<file path="config.mk">
export PLATFORM = asap7
export DESIGN_NAME = layer_output_collector
export DESIGN_NICKNAME = d
export VERILOG_FILES = /design/src/rtl/layer_output_collector_pkg.sv /design/src/rtl/layer_output_slot.sv /design/src/rtl/layer_output_collector.sv
export SDC_FILE = /design/constraint.sdc
export NUM_CORES = 1
export LEC_CHECK = 0
export BUFFER_PORTS_ARGS = -buffer_cell BUFx4_ASAP7_75t_R
export CORE_AREA = 1 1 10.5 10.7
export CORNER = BC
export CTS_CLUSTER_DIAMETER = 25
export DETAILED_ROUTE_END_ITERATION = 8
export DIE_AREA = 0 0 11.5 11.7
export HOLD_SLACK_MARGIN = 2.0
export PLACE_DENSITY = 0.66
export SETUP_SLACK_MARGIN = 20.0
export SLEW_MARGIN = 30
export SYNTH_ARGS = -nofsm -noshare
export SYNTH_HDL_FRONTEND = slang
export SYNTH_SLANG_ARGS = --single-unit
</file>
<file path="constraint.sdc">
# times in ps, capacitances in fF
create_clock -name CLK -period 190 [get_ports CLK]
set_input_delay 19 -clock CLK [delete_from_list [all_inputs] [get_ports CLK]]
set_output_delay 19 -clock CLK [all_outputs]
set_load 2 [all_outputs]
</file>
<file path="src/rtl/layer_output_collector_pkg.sv">
// Shared definitions for the layer output collector.
//   state_t   : collector FSM states (2-bit encoding)
//   idx_width : width of the beat index for a given neuron count.
//               The result is never less than 1, so that NUM_NEURONS=1
//               still gets a real register.
package layer_output_collector_pkg;

  typedef enum logic [1:0] {
    ST_IDLE    = 2'd0,
    ST_COLLECT = 2'd1,
    ST_STREAM  = 2'd2
  } state_t;

  function automatic int idx_width(input int n);
    return (n <= 1) ? 1 : $clog2(n);
  endfunction

endpackage

</file>
<file path="src/rtl/layer_output_slot.sv">
// One capture slot: a WIDTH-bit value register plus its "captured" mask bit.
// The first valid after a clear wins. Later valids are ignored until the
// next clear.
// Ports:
//   CLK, RSTN  : clock, synchronous active-low reset
//   clear      : drop the captured flag (the value is left as is)
//   valid      : capture request
//   value      : value to capture
//   held_value : captured value
//   captured   : slot holds a value for the current pass
module layer_output_slot #(
  parameter int WIDTH = 8
) (
  input  logic             CLK,
  input  logic             RSTN,
  input  logic             clear,
  input  logic             valid,
  input  logic [WIDTH-1:0] value,
  output logic [WIDTH-1:0] held_value,
  output logic             captured
);

  always_ff @(posedge CLK) begin
    if (!RSTN) begin
      held_value <= '0;
      captured   <= 1'b0;
    end else if (clear) begin
      captured <= 1'b0;
    end else if (valid && !captured) begin
      held_value <= value;
      captured   <= 1'b1;
    end
  end

endmodule

</file>
<file path="src/rtl/layer_output_collector.sv">
// Collects one result per neuron of a layer, in any order, then streams the
// results in neuron-index order to the next layer. It also keeps a sticky
// layer-wide overflow flag.
// Ports:
//   CLK, RSTN          : clock, synchronous active-low reset
//   START              : arm a new collection (honoured in IDLE only)
//   NEURON_VALUE_IN    : packed neuron values, neuron i at [i*WIDTH +: WIDTH]
//   NEURON_VALID_IN    : per-neuron result-valid pulses
//   NEURON_OVERFLOW_IN : per-neuron overflow flags
//   DOWN_READY         : downstream accepts the current beat
//   VALUE_OUT          : streamed value
//   VALID_OUT          : VALUE_OUT is valid
//   LAST_OUT           : current beat belongs to neuron NUM_NEURONS-1
//   LAYER_OVERFLOW     : sticky OR of the neuron overflows for this pass
//   BUSY               : collecting or streaming
//   DONE               : one-cycle pulse after the last beat is accepted
//
// Handshake: a beat transfers on any rising CLK edge where VALID_OUT and
// DOWN_READY are both 1. VALID_OUT never depends combinationally on
// DOWN_READY. Once VALID_OUT is raised, VALUE_OUT, VALID_OUT and LAST_OUT
// stay stable until the beat transfers.
module layer_output_collector
  import layer_output_collector_pkg::*;
#(
  parameter int NUM_NEURONS = 4,
  parameter int WIDTH       = 8
) (
  input  logic                         CLK,
  input  logic                         RSTN,
  input  logic                         START,
  input  logic [NUM_NEURONS*WIDTH-1:0] NEURON_VALUE_IN,
  input  logic [NUM_NEURONS-1:0]       NEURON_VALID_IN,
  input  logic [NUM_NEURONS-1:0]       NEURON_OVERFLOW_IN,
  input  logic                         DOWN_READY,
  output logic signed [WIDTH-1:0]      VALUE_OUT,
  output logic                         VALID_OUT,
  output logic                         LAST_OUT,
  output logic                         LAYER_OVERFLOW,
  output logic                         BUSY,
  output logic                         DONE
);

  localparam int IDX_W = idx_width(NUM_NEURONS);
  localparam logic [IDX_W-1:0] LAST_IDX = IDX_W'(NUM_NEURONS - 1);

  state_t state_q, state_d;

  logic [IDX_W-1:0]       idx_q;
  logic [IDX_W-1:0]       idx_nx;
  logic                   first_stream_q;
  logic [NUM_NEURONS-1:0] captured;
  logic [NUM_NEURONS-1:0] cap_req;
  logic [WIDTH-1:0]       held [NUM_NEURONS];
  logic                   clear_slots;
  logic                   all_captured;
  logic                   xfer;
  logic                   is_last;
  logic [WIDTH-1:0]       slot0_eff;

  // Neuron valids only count while collecting.
  assign cap_req = NEURON_VALID_IN & {NUM_NEURONS{state_q == ST_COLLECT}};

  genvar gi;
  generate
    for (gi = 0; gi < NUM_NEURONS; gi++) begin : g_slot
      layer_output_slot #(.WIDTH(WIDTH)) u_slot (
        .CLK        (CLK),
        .RSTN       (RSTN),
        .clear      (clear_slots),
        .valid      (cap_req[gi]),
        .value      (NEURON_VALUE_IN[gi*WIDTH +: WIDTH]),
        .held_value (held[gi]),
        .captured   (captured[gi])
      );
    end
  endgenerate

  // Completion includes this cycle's captures, so streaming starts on the
  // edge that writes the final slot.
  assign all_captured = &(captured | cap_req);
  assign xfer         = VALID_OUT & DOWN_READY;
  assign is_last      = (idx_q == LAST_IDX);
  assign idx_nx       = idx_q + IDX_W'(1);
  // Slot 0 may be written on the same edge that launches the stream.
  // In that case, forward the incoming value.
  assign slot0_eff    = captured[0] ? held[0] : NEURON_VALUE_IN[WIDTH-1:0];

  always_ff @(posedge CLK) begin
    if (!RSTN) state_q <= ST_IDLE;
    else       state_q <= state_d;
  end

  always_comb begin
    state_d     = state_q;
    clear_slots = 1'b0;
    case (state_q)
      ST_IDLE: begin
        if (START) begin
          state_d     = ST_COLLECT;
          clear_slots = 1'b1;
        end
      end
      ST_COLLECT: begin
        if (all_captured) state_d = ST_STREAM;
      end
      ST_STREAM: begin
        if (xfer && is_last) state_d = ST_IDLE;
      end
      default: state_d = ST_IDLE;
    endcase
  end

  always_ff @(posedge CLK) begin
    if (!RSTN) begin
      VALUE_OUT      <= '0;
      VALID_OUT      <= 1'b0;
      LAST_OUT       <= 1'b0;
      LAYER_OVERFLOW <= 1'b0;
      BUSY           <= 1'b0;
      DONE           <= 1'b0;
      idx_q          <= '0;
      first_stream_q <= 1'b0;
    end else begin
      DONE           <= 1'b0;
      first_stream_q <= 1'b0;
      BUSY           <= (state_d != ST_IDLE);
      case (state_q)
        ST_IDLE: begin
          if (START) LAYER_OVERFLOW <= 1'b0;
        end
        ST_COLLECT: begin
          LAYER_OVERFLOW <= LAYER_OVERFLOW | (|NEURON_OVERFLOW_IN);
          if (all_captured) begin
            VALID_OUT      <= 1'b1;
            VALUE_OUT      <= slot0_eff;
            LAST_OUT       <= (NUM_NEURONS == 1);
            idx_q          <= '0;
            first_stream_q <= 1'b1;
          end
        end
        ST_STREAM: begin
          // A neuron's registered overflow lags its valid pulse by one
          // cycle. Sampling once more here catches the final neuron's flag.
          if (first_stream_q)
            LAYER_OVERFLOW <= LAYER_OVERFLOW | (|NEURON_OVERFLOW_IN);
          if (xfer) begin
            if (is_last) begin
              VALID_OUT <= 1'b0;
              LAST_OUT  <= 1'b0;
              DONE      <= 1'b1;
              idx_q     <= '0;
            end else begin
              idx_q     <= idx_nx;
              VALUE_OUT <= held[idx_nx];
              LAST_OUT  <= (idx_nx == LAST_IDX);
            end
          end
        end
        default: ;
      endcase
    end
  end

endmodule
</file>
==> flow_summary.yaml, run 1 <==
final_layout:
  nets: 447
  area_growth_syn_to_layout_pct: 32.0
  stdcell_count: 474
  n_antenna_cell: 0
  design_area_sq_um: 52.1
  drive_above_1_share_pct: 53.5
  fillers: 470
floorplanning:
  die-area_sq_um: 135
  boundaryPins: 57
  num_rows: 35
  core_area_sq_um: 89.3
  start_util_pct: 44.2
  die_w_um: 11.5
  fp.dieH_um: 11.7
setup_path:
  cp_max_fo: 8
  worstPathArrival_ps: 216
  critical_path.slowest_cell: "DFFHQNx2"
  worstSetupPathType: "reg2reg"
  cp-end-kind: "register"
  critPathRequiredTime_ps: 233
  max_stage_delay_ps: 57
  ff2ff_setup_slack_ps: 17
  path_cells: "INVx6 -> AO31x2 -> AND5x2 -> NOR2x2 -> OA211x2"
  start_kind: "register"
timing:
  clock.fmax_ghz: 5.77
  drv_slew: 0
  worst_slew_margin_rel_pct: 73.5
  fin_crit_ps: 173
  finClkSkew_ps: 4.55
  setup_violations: 0
  grt_setup_unrepaired: "true"
  fin_crit_sh_pct: 91.3
  whs_ps: 7.97
  hold_viol_final: 0
  worst_pin_slew_ps: 85.0
  fin_setup_tns_ps: 0
route:
  highest-signal-layer: "M5"
  vias_per_cell: 6.48
  wirelength_m2_um: 344
  firstDrtPassIters: 4
  ant_nets: 0
  drt_iter0_drc: 90
  routed_wl_um: 809
  route.m4.wl_um: 57
  drc: 0
  routedWlPerCell_um: 1.71
  vias: 3073
  wl_m3_um: 378
synthesis:
  syn_area_per_cell_sq_um: 0.129
  synth_nets: 350
  synth_compound_area_share_pct: 30.9
  yosys_warnings: 1
  yosysSeqAreaShare_pct: 39.9
  synth-seq-cells: 54
  synthCells: 306
  syn_area_sq_um: 39.5
  synthSimpleGateAreaFrac_pct: 20.0
  synthXorXnorAreaFrac_pct: 0
  synthDistinctLibCells: 26
  synth_fa_ha_area_share_pct: 0
  synth_comb_area_leader: "compound AO/OA/AOI/OAI gates"
clocking:
  cts_sinks: 54
  clk_latency_ps: 45
  cts_buffer_depth: 2
  cts.clk_slew.worst_paths_ps: 38
  cts-root-buf: "BUFx2"
  cts_max_level: 2
  cts_tree: "done"
  cts_buffers: 5
global_route:
  grt_max_degree: 56
  grtUsageTotal_pct: 7.25
  grt_pass1_wl_mm: 1.29
  grt_overflow: 0
  grt_pass1_vias: 2827
place:
  place_congestion: 0.525
  dp_cells: 423
  dp_hpwl_um: 563
  port_buffers: 56
  dpl_cell_area_sq_um: 46.7
status:
  status: "finished, final reports clean"
job:
  cap_violations: 0
power_and_ir_drop:
  fin_total_pwr_mw: 0.942
  leakagePower_nw: 35.8
  power_density_nw_per_um2: 18100
  peakVddDrop_v: 0.00461
hold_path:
  holdCritPathClass: "in2reg"
## critical path, delay by kind of cell, from the launching register on
| family | cells | cell delay [ps] |
|---|---|---|
| DFF | 1 | 57 |
| and+or+nand+nor | 2 | 57 |
| AOI/OAI and AO/OA | 2 | 45 |
| buffers and inverters | 1 | 12 |
## registers in the layout (all words and copies together) (netlist names)
register and flops:
VALID_OUT 1, VALUE_OUT 8, g_slot.u_slot.captured 4, state_q 2, idx_q 2, LAST_OUT 1
first_stream_q 1, DONE 1, BUSY 1, LAYER_OVERFLOW 1, g_slot.u_slot.held_value 32
## final timing paths
kind	startpoint	endpoint	depth (start not counted)
max reg2reg	state_q[0]$_SDFF_PN0_	VALUE_OUT[1]$_SDFFE_PN0P_	5
min	NEURON_VALUE_IN[19]	g_slot[2].u_slot.held_value[3]$_SDFFE_PN0P_	3
min reg2reg	LAST_OUT$_SDFFE_PN0P_	LAST_OUT$_SDFFE_PN0P_	2
max	state_q[0]$_SDFF_PN0_	VALUE_OUT[1]$_SDFFE_PN0P_	5
## cell usage in the layout (no fill, tap or decap), drive strengths merged
cell and n:
AO21 31, DFFHQN 54, AND3 10, OR2 6, OR4 4, AND4 1, INV 37, OR3 8
OAI21 7, NAND2 42, BUF 118, AO31 4, AO33 1, AND2 8, AOI211 1, NOR2 5
OA21 3, AND5 2, AOI21 2, OA211 60
## cell usage after synthesis, drive strengths merged
cell,number,share of area (%)
OAI21,7,2.1
NOR2,5,1.4
AO31,4,2.4
AND5,1,0.74
OA21,3,0.78
OR3,8,1.8
AO21,31,6.9
OR4,4,1.0
AO33,1,0.37
BUF,22,4.7
OR2,6,1.3
AOI211,1,0.44
NAND2,42,9.3
AND2,8,1.9
DFFHQN,54,40
INV,37,4.5
AND3,10,2.2
OA211,59,17
AND4,1,0.26
AOI21,2,0.59
## where the power goes
group | total, mW | internal (mW) | switching (mW) | leakage (nW)
registers | 0.470 | 0.454 | 0.0160 | 8.86
clock network | 0.296 | 0.155 | 0.141 | 0.989
logic | 0.176 | 0.108 | 0.0680 | 26.0
## per-stage QoR
step / utilization, % / setup WS [ps]
2_1_floorplan: - / 13.7
3_3_place_gp: 52.3 / 5.78
3_5_place_dp: 52.3 / 2.84
4_1_cts: 57.2 / 17.2
5_1_grt: 58.3 / 12.4
6_report: 58.3 / 16.6
## cell families (layout without fill, tap and decap cells)
family | after synthesis | in the layout
AOI/OAI and AO/OA | 108 | 109
and+or+nand+nor | 85 | 86
buffers and inverters | 59 | 155
DFF | 54 | 54
## layout make-up
type | count | area [sq um] | share of cell area, %
clock buffers | 8 | 1.15 | 2.21
flip-flops and latches | 54 | 15.8 | 30.3
repair buffers | 110 | 10.3 | 19.8
well taps | 70 | 2.04 | 3.92
inverters | 37 | 1.81 | 3.47
multi-input cells | 195 | 21.0 | 40.4
## layer usage
metal  GRT usage (%)  vias up
M1                 -     1265
M2              17.0     1638
M3              13.9      139
M4              2.44       31
M5              2.14        0
M6                 0        0
M7                 0        -
## repair_timing
item	CTS	global route
hold buffers	32	0
hold endpoints to repair	32	0
pin swaps	9	6
cloned	2	2
setup buffers	3	4
gates resized for setup	8	10
endpoints found under the setup margin	18	23
(Power assumes the default switching activity.)
==> run 2: changes to the inputs <==
--- a/config.mk
+++ b/config.mk
@@ -5,14 +5,15 @@
 export SDC_FILE = /design/constraint.sdc
 export NUM_CORES = 1
 export LEC_CHECK = 0
-export BUFFER_PORTS_ARGS = -buffer_cell BUFx4_ASAP7_75t_R
 export CORE_AREA = 1 1 10.5 10.7
 export CORNER = BC
 export CTS_CLUSTER_DIAMETER = 25
+export CTS_CLUSTER_SIZE = 28
 export DETAILED_ROUTE_END_ITERATION = 8
 export DIE_AREA = 0 0 11.5 11.7
+export DONT_BUFFER_PORTS = 1
 export HOLD_SLACK_MARGIN = 2.0
-export PLACE_DENSITY = 0.66
+export PLACE_DENSITY = 0.6
 export SETUP_SLACK_MARGIN = 20.0
 export SLEW_MARGIN = 30
 export SYNTH_ARGS = -nofsm -noshare
==> run 2 against run 1 <==
- the flow now finishes with violations (negative hold slack)
- non-clock buffer count is 8 lower
- clock-buffer cell count is 1 lower
- largest power group unchanged
- global-route usage is 0.19 points higher
- critical path depth stayed put
- setup slack worse by 5.2 ps
- final area is 6.2% lower
- sequential share of layout area is 2.0 points higher
- largest cell class unchanged
- first-iteration DRC count stayed put
- final cell count is 1.9% lower
- critical endpoint is now VALUE_OUT[4]$_SDFFE_PN0P_
- combinational power is 12% lower
==> flow_summary.yaml, run 2 (same netlist as run 1, synthesis figures left out) <==
status:
  status: "finished with violations"
  failed_checks: "negative hold slack"
setup_path:
  worstSetupPathType: "reg2reg"
  cp_max_fo: 8
  timing.rr.end: "VALUE_OUT[4]$_SDFFE_PN0P_"
  r2r_start: "state_q[1]$_SDFF_PN0_"
  ff2ff_setup_slack_ps: 11
  critPathRequiredTime_ps: 232
  reg2reg_depth: 5
  start_kind: "register"
  worstPathArrival_ps: 221
  cp-end-kind: "register"
power_and_ir_drop:
  peakVddDrop_v: 0.00417
  power_density_nw_per_um2: 16500
  fin_total_pwr_mw: 0.805
  leakagePower_nw: 32.2
final_layout:
  design_area_sq_um: 48.9
  stdcell_count: 465
  largestRegisters: "g_slot.u_slot.held_value (32), VALUE_OUT (8), g_slot.u_slot.captured (4)"
  final_util_pct: 54.7
  regMostFlops: "g_slot.u_slot.held_value"
  area_growth_syn_to_layout_pct: 23.8
  n_antenna_cell: 0
  largest_reg_flops: 32
  layout_commonest_cell: "BUFx2"
  drive_above_1_share_pct: 52.4
  nets: 439
  final_cell_mix: "95 x BUFx2, 60 x OA211x2, 52 x DFFHQNx1"
hold_path:
  min_from: "RSTN"
  min_path_cells: 1
  holdPathEnd: "LAST_OUT$_SDFFE_PN0P_"
  holdCritPathClass: "in2reg"
global_route:
  top_usage_layer: "M2"
  grt_pass1_wl_mm: 1.30
  use_m3_pct: 14.0
  grtUsageTotal_pct: 7.44
  grt_max_degree: 56
  use_m2_pct: 17.6
  grt_pass1_vias: 2688
  use_m4_pct: 2.62
  grt_overflow: 0
route:
  firstDrtPassIters: 4
  routedWlPerCell_um: 1.87
  ant_nets: 0
  drt_iter0_drc: 90
  vias: 3064
  vias_per_cell: 6.59
  drc: 0
  routed_wl_um: 871
clocking:
  cts.clk_slew.worst_paths_ps: 34
  cts_buffer_depth: 2
  cts_sinks: 54
  cts_buffers: 5
  cts_max_level: 2
  clk_latency_ps: 43
  cts-root-buf: "BUFx2"
  cts_tree: "done"
timing:
  setup_violations: 0
  fin_crit_sh_pct: 94.0
  hold_viol_final: 20
  whs_ps: -11.8
  finClkSkew_ps: 3.98
  grt_setup_unrepaired: "true"
  worst_slew_margin_rel_pct: 79.7
  clock.fmax_ghz: 5.60
  fin_crit_ps: 179
  fin_setup_tns_ps: 0
  worst_pin_slew_ps: 65.1
  drv_slew: 0
  setup_slack_ps: 11.4
floorplanning:
  num_rows: 35
  core_area_sq_um: 89.3
  start_util_pct: 44.2
  boundaryPins: 57
  die-area_sq_um: 135
  fp.dieH_um: 11.7
  die_w_um: 11.5
place:
  dpl_cell_area_sq_um: 40.7
  port_buffers: 0
  pre_cts_slack_ps: -5.69
  dp_cells: 364
  dp_hpwl_um: 553
  place_congestion: 0.528
job:
  cap_violations: 0
-- run 2: cell count changes in the layout (fill, tap and decap cells not counted), moves of 2 or more --
cell     previous run  this run
BUFx2              39        95
BUFx3              13         9
BUFx4              56         0
BUFx4f              3         0
NAND2x1            37        39
NAND2x2             5         3
-- run 2: worst max-delay path: stages (launching register included) --
cell	delay (ps)
DFFHQNx1	52
BUFx6f	20
AO31x2	22
AND5x2	40
NOR2x2	18
OA211x2	25
-- run 2: area by class of cell --
type,count,area [sq um]
multi-input combinational,195,20.8
inverter,37,1.84
clock buffer,7,0.510
sequential,54,15.8
timing repair buffer,102,7.90
fill,481,40.4
tap,70,2.04
-- run 2: what timing repair did --
action / 4_1_cts / 5_1_grt
hold buffers: 54 / 34
pin swaps: 4 / 0
cloned: 2 / 0
setup buffers: 4 / 0
gates resized for setup: 10 / 9
setup endpoints to repair: 37 / 39
hold endpoints to repair: 54 / 36
-- run 2: power breakdown --
part / internal (mW) / switching, mW
logic: 0.0923 / 0.0631
clock network: 0.0494 / 0.130
registers: 0.454 / 0.0159
total: 0.596 / 0.209
-- run 2: how the worst max path moves through the flow --
stage / from / end / slack [ps] / depth (start not counted)
after global routing: state_q[1]$_SDFF_PN0_ / VALUE_OUT[5]$_SDFFE_PN0P_ / 7 / 5
after detailed placement: state_q[0]$_SDFF_PN0_ / VALUE_OUT[4]$_SDFFE_PN0P_ / -6 / 5
final: state_q[1]$_SDFF_PN0_ / VALUE_OUT[4]$_SDFFE_PN0P_ / 11 / 5
after floorplan: g_slot[0].u_slot.captured$_SDFFE_PP0P_ / VALUE_OUT[0]$_SDFFE_PN0P_ / 14 / 7
after CTS: state_q[0]$_SDFF_PN0_ / VALUE_OUT[1]$_SDFFE_PN0P_ / 14 / 5
after global placement: state_q[0]$_SDFF_PN0_ / VALUE_OUT[6]$_SDFFE_PN0P_ / -4 / 5
-- run 2: metal layers --
| layer | vias to the layer above | wire length, um |
|---|---|---|
| M1 | 1248 | - |
| M6 | 0 | 0 |
| M3 | 141 | 405 |
| M5 | 0 | 33 |
| M7 | - | 0 |
| M4 | 35 | 62 |
| M2 | 1640 | 370 |
==> run 3: changes to the inputs <==
--- a/config.mk
+++ b/config.mk
@@ -5,12 +5,12 @@
 export SDC_FILE = /design/constraint.sdc
 export NUM_CORES = 1
 export LEC_CHECK = 0
-export CORE_AREA = 1 1 10.5 10.7
+export CORE_AREA = 1 1 8.2 13.7
 export CORNER = BC
 export CTS_CLUSTER_DIAMETER = 25
 export CTS_CLUSTER_SIZE = 28
 export DETAILED_ROUTE_END_ITERATION = 8
-export DIE_AREA = 0 0 11.5 11.7
+export DIE_AREA = 0 0 9.2 14.7
 export DONT_BUFFER_PORTS = 1
 export HOLD_SLACK_MARGIN = 2.0
 export PLACE_DENSITY = 0.6
==> constraint.sdc (replaced) <==
# times in ps, capacitances in fF
create_clock -name CLK -period 190 [get_ports CLK]
set_input_delay 19 -clock CLK [delete_from_list [all_inputs] [get_ports CLK]]
set_output_delay 19 -clock CLK [all_outputs]
set_load 1 [all_outputs]
==> run 3 against run 2 <==
- the run still ends with negative hold slack unresolved
- maximum frequency up 0.88%
- sequential power about the same
- combinational power decreased by 3%
- final area grew 0.98%
- sequential cell count is the same
- wire length grew 1.5%
- final cell count increased by 4.9%
- total power up 5.2%
- critical path type unchanged
==> flow_summary.yaml, run 3 (same netlist as run 1, synthesis figures left out) <==
setup_path:
  crit_buf_inv: 2
  critPathTopFamily: "flip-flops"
  path_cells: "BUFx6f -> AO31x2 -> AND5x2 -> BUFx6f -> NOR2x2 -> OA211x2"
  r2r_start: "state_q[1]$_SDFF_PN0_"
  crit_top_cell: "BUFx6f"
  critPathRequiredTime_ps: 235
  critical_path.slowest_cell: "DFFHQNx1"
  cp-end-kind: "register"
  ff2ff_setup_slack_ps: 13
  start_kind: "register"
  worstPathArrival_ps: 222
  timing.rr.end: "VALUE_OUT[0]$_SDFFE_PN0P_"
  worstSetupPathType: "reg2reg"
  reg2reg_depth: 6
  path_depth: 6
  max_stage_delay_ps: 49
  cp_max_fo: 8
timing:
  clock.fmax_ghz: 5.65
  setup_violations: 0
  worst_pin_slew_ps: 55.6
  worst_slew_margin_rel_pct: 82.6
  fin_setup_tns_ps: 0
  grt_setup_unrepaired: "true"
  drv_slew: 0
  finClkSkew_ps: 3.64
  fin_crit_ps: 177
  fin_crit_sh_pct: 93.2
  hold_viol_final: 27
  whs_ps: -20.1
job:
  cap_violations: 0
floorplanning:
  die_w_um: 9.20
  boundaryPins: 57
  die-area_sq_um: 135
  num_rows: 46
  start_util_pct: 44.6
  fp.dieH_um: 14.7
  core_area_sq_um: 88.5
power_and_ir_drop:
  power_density_nw_per_um2: 17200
  switching_power_mw: 0.218
  p_comb_share_pct: 17.7
  clock_power_share_pct: 26.8
  p_seq_share_pct: 55.5
  swShare_pct: 25.8
  leakagePower_nw: 32.3
  p_int_mw: 0.628
  peakVddDrop_v: 0.00478
  fin_total_pwr_mw: 0.846
final_layout:
  drive_above_1_share_pct: 51.3
  n_antenna_cell: 0
  regMostFlops: "g_slot.u_slot.held_value"
  final_util_pct: 55.7
  nets: 439
  layout_commonest_cell: "BUFx2"
  largestRegisters: "g_slot.u_slot.held_value (32), VALUE_OUT (8), g_slot.u_slot.captured (4)"
  stdcell_count: 488
  largest_reg_flops: 32
  area_growth_syn_to_layout_pct: 25.0
  final_cell_mix: "86 x BUFx2, 59 x OA211x2, 53 x DFFHQNx1"
place:
  port_buffers: 0
  dp_hpwl_um: 596
  dp_cells: 386
  place_congestion: 0.515
status:
  failed_checks: "negative hold slack"
  status: "finished with violations"
route:
  wirelength_m2_um: 313
  drc: 0
  firstDrtPassIters: 3
  wl_m3_um: 472
  route.m4.wl_um: 59
  vias_per_cell: 6.18
  routedWlPerCell_um: 1.81
  drt_iter0_drc: 56
  vias: 3015
  ant_nets: 0
  routed_wl_um: 884
clocking:
  cts_max_level: 2
  clk_latency_ps: 46
  cts-root-buf: "BUFx4"
  cts_sinks: 54
  cts_tree: "done"
  cts_buffer_depth: 2
  cts_buffers: 5
  cts.clk_slew.worst_paths_ps: 23
hold_path:
  min_path_cells: 1
  min_from: "RSTN"
  holdCritPathClass: "in2reg"
  holdPathEnd: "LAYER_OVERFLOW$_SDFFE_PN0P_"
global_route:
  grt_pass1_wl_mm: 1.33
  grt_overflow: 0
  grtUsageTotal_pct: 7.89
  grt_max_degree: 56
  grt_pass1_vias: 2752
-- run 3: cell types whose count changed in the layout (fill, tap and decap cells not counted), sizes merged --
cell	before	now
INV	37	39
BUF	109	110
OA211	60	59
AND5	2	1
-- run 3: how the worst max path moves through the flow --
stage | from | endpoint | slack (ps)
after global routing | state_q[1]$_SDFF_PN0_ | VALUE_OUT[3]$_SDFFE_PN0P_ | 9
after detailed placement | state_q[1]$_SDFF_PN0_ | VALUE_OUT[0]$_SDFFE_PN0P_ | -2
after CTS | state_q[1]$_SDFF_PN0_ | VALUE_OUT[5]$_SDFFE_PN0P_ | 15
after global placement | state_q[1]$_SDFF_PN0_ | VALUE_OUT[2]$_SDFFE_PN0P_ | 0.2
final | state_q[1]$_SDFF_PN0_ | VALUE_OUT[0]$_SDFFE_PN0P_ | 13
after floorplan | g_slot[0].u_slot.captured$_SDFFE_PP0P_ | VALUE_OUT[0]$_SDFFE_PN0P_ | 14
-- run 3: per-layer routing --
metal,track usage (%),part of all wire [%],vias up
M1,-,-,1242
M6,0,0,0
M2,15.0,35,1614
M4,2.39,6.7,36
M3,17.8,53,123
M7,0,0,-
M5,2.87,4.3,0
-- run 3: cell type report --
cell class	count	area [sq um]
flip-flops and latches	54	15.8
multi-input cells	193	20.2
well taps	92	2.68
repair buffers	104	8.14
inverters	37	1.79
clock inverters	2	0.146
fillers	500	39.2
clock buffers	6	0.627
-- run 3: repair_timing --
action	in CTS	in global routing
pin swaps	6	3
setup buffers	6	1
hold buffers	68	19
hold endpoints to repair	54	39
endpoints found under the setup margin	34	31
resized for setup	3	3
-- run 3: metrics by stage --
step / worst slack, ps / instance area [sq um] / hold WS (ps)
after floorplan: 13.7 / 39.5 / 30.1
after global routing: 8.70 / 49.4 / -20.5
after global placement: 0.164 / 41.3 / 23.0
after detailed placement: -2.43 / 41.3 / 25.4
final: 13.0 / 49.4 / -20.1
after CTS: 15.2 / 47.8 / -24.5
-- run 3: power by group through the flow --
stage	logic, mW	registers, mW	clock network, mW
floorplan	0.107	0.483	0
global placement	0.106	0.486	0
detailed placement	0.106	0.486	0
CTS	0.140	0.470	0.229
global route	0.157	0.471	0.239
finish	0.150	0.470	0.227
